## config.mk

```make
export PLATFORM = ihp-sg13g2
export DESIGN_NAME = as_mod6
export DESIGN_NICKNAME = d
export VERILOG_FILES = /design/src/rtl/as_mod6.sv
export SDC_FILE = /design/constraint.sdc
export NUM_CORES = 1
export LEC_CHECK = 0
export BUFFER_PORTS_ARGS = -buffer_cell sg13g2_buf_4
export CAP_MARGIN = 5
export CORE_AREA = 20 20 83 86
export CTS_BUF_LIST = sg13g2_buf_4 sg13g2_buf_8
export CTS_CLUSTER_SIZE = 5
export DETAILED_ROUTE_END_ITERATION = 7
export DIE_AREA = 0 0 103 106
export PLACE_DENSITY = 0.3
export REMOVE_ABC_BUFFERS = 1
export SYNTH_ARGS = -nofsm -noshare
export SYNTH_HDL_FRONTEND = slang
export SYNTH_SLANG_ARGS = --single-unit
```

## constraint.sdc

```tcl
create_clock -name clk -period 0.8 [get_ports clk]
set_input_delay 0.08 -clock clk [delete_from_list [all_inputs] [get_ports clk]]
set_output_delay 0.08 -clock clk [all_outputs]
set_load 0.01 [all_outputs]
```

## src/rtl/as_mod6.sv

```systemverilog
// as_mod6: ripple mod-6 up-counter built from three T flip-flops with a combinational clear at 110.
module as_mod6_tff (
  input  logic t,
  input  logic clk,
  input  logic clr,
  output logic q,
  output logic qbar
);
  always_ff @(posedge clk or negedge clr)
    if (!clr) q <= 1'b0;
    else if (t) q <= ~q;
  assign qbar = ~q;
endmodule

module as_mod6 (
  input  logic [2:0] t,
  input  logic       clk,
  input  logic       rst,
  output logic [2:0] q,
  output logic [2:0] qbar
);
  logic       clr;
  logic [2:0] sclk;
  assign clr = rst & ~(q[2] & q[1]);
  // Ripple clocks are held high while clear is asserted, so a clear-induced fall never counts as an edge.
  assign sclk = {qbar[1] | ~clr, qbar[0] | ~clr, clk};
  for (genvar i = 0; i < 3; i++) begin : g_stage
    as_mod6_tff u_tff (
      .t   (t[i]),
      .clk (sclk[i]),
      .clr (clr),
      .q   (q[i]),
      .qbar(qbar[i])
    );
  end
endmodule

```

==> summary.txt, run 1 <==
Status
  – Status: completed

Die
  – Initial Utilization: 0.0769
  – # IOs: 11
  – # Taps: 0
  – Die area: 0.0109 sq mm
  – FP Rows: 16
  – Die width: 103 um
  – Die H: 106 um
  – Core area: 0.00377 sq mm

Drt
  – Pre-Repair DR Iteration Count: 2
  – Vias per inst: 5.00
  – Final ANT Viol Nets: 0
  – Total wire length: 673 um
  – # DRC: 0
  – Via count: 115
  – Routed wire per std cell: 29.3 um
  – Iter 0 DRT Violations: 2

Clock network
  – Clock Latency Late Sink: 0 ns
  – Setup repair bufs after CTS: 0
  – Cts repair resizes: 0
  – Cts hold-fix bufs: 0
  – Clk slew on worst S/H paths: 0 ns

Place
  – Placed insts: 23
  – Placer Congestion: 0.537
  – Port Buf Inserts: 10
  – Post-DP HPWL: 634 um
  – Post-DP Area: 392 sq um

Power and ir drop
  – Int Pwr: 0.218 mW
  – Psw: 0.0783 mW
  – P_comb: 0.135 mW
  – VDD IR-drop max: 0.000695 V
  – Share of power burned in registers: 0.542
  – Sw frac: 0.264
  – Sequential Power: 0.161 mW
  – Pwr top: registers
  – PwrDens: 756 mW/mm^2
  – Combinational share of power: 0.457
  – Leakage power: 213 nW

Global routing
  – Initial antenna violation count: 0
  – GR Overflow Total: 0
  – First-pass GRT wire length: 993 um
  – Largest net degree at the start of global routing: 6
  – GRT Total Usage: 0.00857
  – Number of global-route vias before repair: 129

Finish
  – Most flops, register: g_stage.u_tff.q
  – Syn-to-layout area delta: 35.0%
  – Finished Cell Area: 392 sq um
  – Final #Nets: 30
  – Final std cells w/o fill: 23
  – Share of cells above drive strength 1: 0.522
  – Biggest regs: g_stage.u_tff.q (3)
  – Ant. Diodes: 0
  – # fillers: 285
  – Layout Utilization: 0.104
  – Commonest non-fill, non-tap cell in the layout: buf_4
  – Commonest cells after routing, fill and taps aside: buf_4 (10), xor2_1 (3), dfrbpq_1 (3), nand3_1 (2), inv_1 (2)
  – Max reg flops: 3

Synthesis
  – Syn Inst Count: 19
  – Distinct cells, synth: 8
  – Yosys warnings: 3
  – Mapped Area: 290 sq um
  – Synth top area share: 0.506
  – Synth top area cells: dfrbpq_1 (51%), buf_1 (15%), xor2_1 (15%)
  – Leading area contributor after synthesis: dfrbpq_1
  – Sequential area share after synthesis: 0.506
  – Syn_area_per_cell: 15.3 sq um
  – Seq cells post-synth: 3

STA
  – Register pins left without a clock: 2
  – Slew @ Worst Pin: 0.127 ns
  – Min Hold Slack: 0.234 ns
  – Max-slew headroom at the worst pin: 0.949
  – Final min period: 0.472 ns
  – Final setup violating endpoints: 0
  – Clock skew: 0 ns
  – Endpoints left unconstrained: 6
  – Setup TNS: 0 ns
  – Period utilization: 0.590
  – Max Slew Vio Count: 0
  – RSZ-0062 raised after global routing: no
  – Max-fanout violation count: 0
  – Fmax: 2.12 GHz
  – Final Hold Vio Count: 0

Worst setup path
  – Crit-path max FO: 4
  – Critical path class: register to register
  – Worst path top cell family by delay: flip-flops
  – CP arrival: 0.34 ns
  – CP cell instances: xor2_1
  – Slowest cell delay on critical path: 0.21 ns
  – Worst EP required: 0.67 ns
  – Startpoint types: register
  – Crit path capture type: register
  – CP max stage cell: dfrbpq_1
  – Crit path buffers/inverters: 0

Job
  – Max cap viols: 0

Worst hold path
  – HP Class: primary input to register
==> power groups by stage <==
stage,registers [mW],logic (mW),clock network [mW]
after floorplan,0.159,0.0350,0
after global placement,0.156,0.137,0
after detailed placement,0.159,0.139,0
after CTS,0.160,0.139,0
after global routing,0.162,0.146,0
==> per-layer routing <==
| metal | vias to the layer above | wire length [um] | global-route usage |
|---|---|---|---|
| Metal5 | - | 0 | 0 |
| Metal2 | 54 | 113 | 0.00828 |
| Metal3 | 0 | 559 | 0.0234 |
| Metal1 | 61 | - | - |
| Metal4 | 0 | 0 | 0 |
==> kinds of logic after synthesis <==
| family | share of synthesized area |
|---|---|
| XOR/XNOR | 0.150 |
| buffers and inverters | 0.213 |
| flip-flops | 0.506 |
| AND/OR/NAND/NOR | 0.131 |
==> final cells by class <==
type / instances / area, sq um / share of cell area
repair buffers: 10 / 145 / 0.370
inverters: 3 / 18.1 / 0.0463
multi-input cells: 7 / 81.6 / 0.208
flip-flops and latches: 3 / 147 / 0.375
==> synth_stat cells <==
master and number:
xor2_1 3, buf_1 6, dfrbpq_1 3, nand3_1 2, inv_2 1, and2_1 1
nand2_2 1, inv_1 2
==> through the flow <==
| stage | total power [mW] | worst slack, ns |
|---|---|---|
| after CTS | 0.299 | 0.328 |
| after detailed placement | 0.298 | 0.328 |
| after global placement | 0.293 | 0.369 |
| after global routing | 0.308 | 0.306 |
| after floorplan | 0.194 | 0.357 |
| final | 0.296 | 0.328 |
==> path summary, 6_finish.rpt <==
check                                                 end  depth (start not counted)                      startpoint  slack, ns
setup reg to reg           g_stage[0].u_tff.q$_DFFE_PN0P_                          1  g_stage[0].u_tff.q$_DFFE_PN0P_       0.33
setup / recovery           g_stage[0].u_tff.q$_DFFE_PN0P_                          1  g_stage[0].u_tff.q$_DFFE_PN0P_       0.33
hold reg to reg            g_stage[0].u_tff.q$_DFFE_PN0P_                          1  g_stage[0].u_tff.q$_DFFE_PN0P_       0.32
min in group asynchronous  g_stage[0].u_tff.q$_DFFE_PN0P_                          2                             rst       0.40
hold / removal             g_stage[0].u_tff.q$_DFFE_PN0P_                          2                            t[0]       0.23
max in group asynchronous  g_stage[0].u_tff.q$_DFFE_PN0P_                          2                             rst       0.37
(Power assumes the default switching activity.)
==> run 2, diff against run 1 <==
--- a/config.mk
+++ b/config.mk
@@ -5,6 +5,7 @@
 export SDC_FILE = /design/constraint.sdc
 export NUM_CORES = 1
 export LEC_CHECK = 0
+export ABC_AREA = 1
 export BUFFER_PORTS_ARGS = -buffer_cell sg13g2_buf_4
 export CAP_MARGIN = 5
 export CORE_AREA = 20 20 83 86
==> run 2 against run 1 <==
Net effect:
- register-to-register slack better by 0.03 ns
- maximum frequency is 7.3% higher
- synthesized area is 0.62% lower
- cell count stayed put
- global-route usage hardly changed
- via count is 5.2% lower
- clock skew stayed put
- utilization hardly changed
- critical path type unchanged
==> summary.txt, run 2 <==
Worst setup path
  – CP cell instances: xor2_1
  – Critical path class: register to register
  – Reg-to-reg setup timing slack: 0.36 ns
  – Reg2Reg Depth: 1
  – CP arrival: 0.32 ns
  – Worst r2r src: g_stage[0].u_tff.q$_DFFE_PN0P_
  – Crit path buffers/inverters: 0
  – CP max stage cell: dfrbpq_1
  – FF-to-FF End: g_stage[0].u_tff.q$_DFFE_PN0P_
  – Slowest cell delay on critical path: 0.20 ns
  – Worst EP required: 0.68 ns
  – Crit-path max FO: 4
  – Worst path top cell family by delay: flip-flops
  – Crit path capture type: register
  – Startpoint types: register

STA
  – Endpoints left unconstrained: 6
  – Slew @ Worst Pin: 0.133 ns
  – Period utilization: 0.550
  – Fmax: 2.27 GHz
  – Setup TNS: 0 ns
  – Max Slew Vio Count: 0
  – Clock skew: 0 ns
  – Final min period: 0.440 ns
  – Register pins left without a clock: 2
  – Final Hold Vio Count: 0
  – RSZ-0062 raised after global routing: no
  – Max-slew headroom at the worst pin: 0.947
  – Setup ws final: 0.360 ns
  – Final setup violating endpoints: 0
  – Max-fanout violation count: 0

Drt
  – Vias per inst: 4.74
  – Final ANT Viol Nets: 0
  – Total wire length: 671 um
  – Via count: 109
  – Routed wire per std cell: 29.2 um
  – Pre-Repair DR Iteration Count: 2
  – Iter 0 DRT Violations: 10
  – # DRC: 0

Synthesis
  – Synth top area cells: dfrbpq_1 (51%), buf_1 (15%), xor2_1 (15%)
  – Most frequent cell after synthesis: buf_1
  – Mapped Area: 288 sq um
  – Commonest cells in the netlist: buf_1 (6), dfrbpq_1 (3), inv_1 (3), xor2_1 (3), nand3_1 (2)
  – Syn Inst Count: 19
  – Sequential area share after synthesis: 0.509
  – Seq cells post-synth: 3
  – Yosys warnings: 3
  – Synth top area share: 0.509
  – Distinct cells, synth: 7
  – Syn_area_per_cell: 15.2 sq um
  – Synth Flop Type: dfrbpq_1
  – Leading area contributor after synthesis: dfrbpq_1

Finish
  – Commonest non-fill, non-tap cell in the layout: buf_4
  – Ant. Diodes: 0
  – Commonest cells after routing, fill and taps aside: buf_4 (10), inv_1 (3), xor2_1 (3), dfrbpq_1 (3), nand3_1 (2)
  – Share of cells above drive strength 1: 0.478
  – Syn-to-layout area delta: 35.2%
  – Max reg flops: 3
  – Layout Utilization: 0.103
  – Final std cells w/o fill: 23
  – Biggest regs: g_stage.u_tff.q (3)
  – Final #Nets: 30
  – Most flops, register: g_stage.u_tff.q

Worst hold path
  – HP Class: primary input to register
  – WHS Path Cells: 2
  – Hold Path Sink: g_stage[0].u_tff.q$_DFFE_PN0P_
  – Hold Crit Start: t[0]

Global routing
  – Number of global-route vias before repair: 138
  – Initial antenna violation count: 0
  – Largest net degree at the start of global routing: 6
  – GRT Total Usage: 0.00867
  – First-pass GRT wire length: 1000 um
  – GR Overflow Total: 0

Power and ir drop
  – Pwr top: registers
  – Power Total: 0.290 mW
  – Sw frac: 0.246
  – Combinational share of power: 0.451
  – Int Pwr: 0.218 mW
  – Share of power burned in registers: 0.548
  – Sequential Power: 0.159 mW
  – P_comb: 0.131 mW
  – Leakage power: 214 nW
  – PwrDens: 744 mW/mm^2
  – VDD IR-drop max: 0.00170 V
  – Psw: 0.0715 mW

Die
  – Die width: 103 um
  – FP Rows: 16
  – # IOs: 11
  – Die area: 0.0109 sq mm
  – Core area: 0.00377 sq mm
  – Die H: 106 um
  – # Taps: 0
  – Initial Utilization: 0.0764

Clock network
  – Cts hold-fix bufs: 0
  – Setup repair bufs after CTS: 0
  – Clk slew on worst S/H paths: 0 ns
  – Clock Latency Late Sink: 0 ns
  – Cts repair resizes: 0

Place
  – Dpl ws: 0.347 ns
  – Placed insts: 23
  – Post-DP HPWL: 623 um
  – Placer Congestion: 0.504
  – Port Buf Inserts: 10

Status
  – Status: completed

Job
  – Max cap viols: 0
==> run 2: how the worst max path moves through the flow <==
stage	end	slack [ns]	start	cells past startpoint
2_1_floorplan	g_stage[0].u_tff.q$_DFFE_PN0P_	0.36	g_stage[0].u_tff.q$_DFFE_PN0P_	1
3_3_place_gp	g_stage[0].u_tff.q$_DFFE_PN0P_	0.34	g_stage[0].u_tff.q$_DFFE_PN0P_	1
3_5_place_dp	g_stage[0].u_tff.q$_DFFE_PN0P_	0.35	g_stage[0].u_tff.q$_DFFE_PN0P_	1
4_1_cts	g_stage[0].u_tff.q$_DFFE_PN0P_	0.35	g_stage[0].u_tff.q$_DFFE_PN0P_	1
5_1_grt	g_stage[0].u_tff.q$_DFFE_PN0P_	0.32	g_stage[0].u_tff.q$_DFFE_PN0P_	1
6_report	g_stage[0].u_tff.q$_DFFE_PN0P_	0.36	g_stage[0].u_tff.q$_DFFE_PN0P_	1
==> run 2: through the flow <==
stage,cell area (sq um),hold WS (ns)
floorplan,245,0.153
global placement,390,0.224
detailed placement,390,0.220
CTS,390,0.220
global route,390,0.231
finish,390,0.220
==> run 2: cell type report <==
cell class                 count  area [sq um]
inverter                       3          16.3
multi-input combinational      7          81.6
fill                         284          3380
timing repair buffer          10           145
sequential                     3           147
==> run 2: cell families (layout without fill, tap and decap cells) <==
family | after synthesis | after routing | share of synthesized area
xor gates and xnor gates | 3 | 3 | 0.151
buffers and inverters | 9 | 13 | 0.208
and+or+nand+nor | 4 | 4 | 0.132
DFF | 3 | 3 | 0.509
==> run 2: power by group through the flow <==
stage               logic, mW  clock network (mW)  registers (mW)
floorplan              0.0357                   0           0.159
global placement        0.135                   0           0.163
detailed placement      0.133                   0           0.162
CTS                     0.133                   0           0.163
global route            0.144                   0           0.166
==> run 2: layer usage <==
metal   track usage  part of all wire  routed length, um  vias to the layer above
Metal4            0                 0                  0                        0
Metal1            -                 -                  -                       62
Metal5            0                 0                  0                        -
Metal3       0.0230              0.81                543                        0
Metal2      0.00920              0.19                127                       47
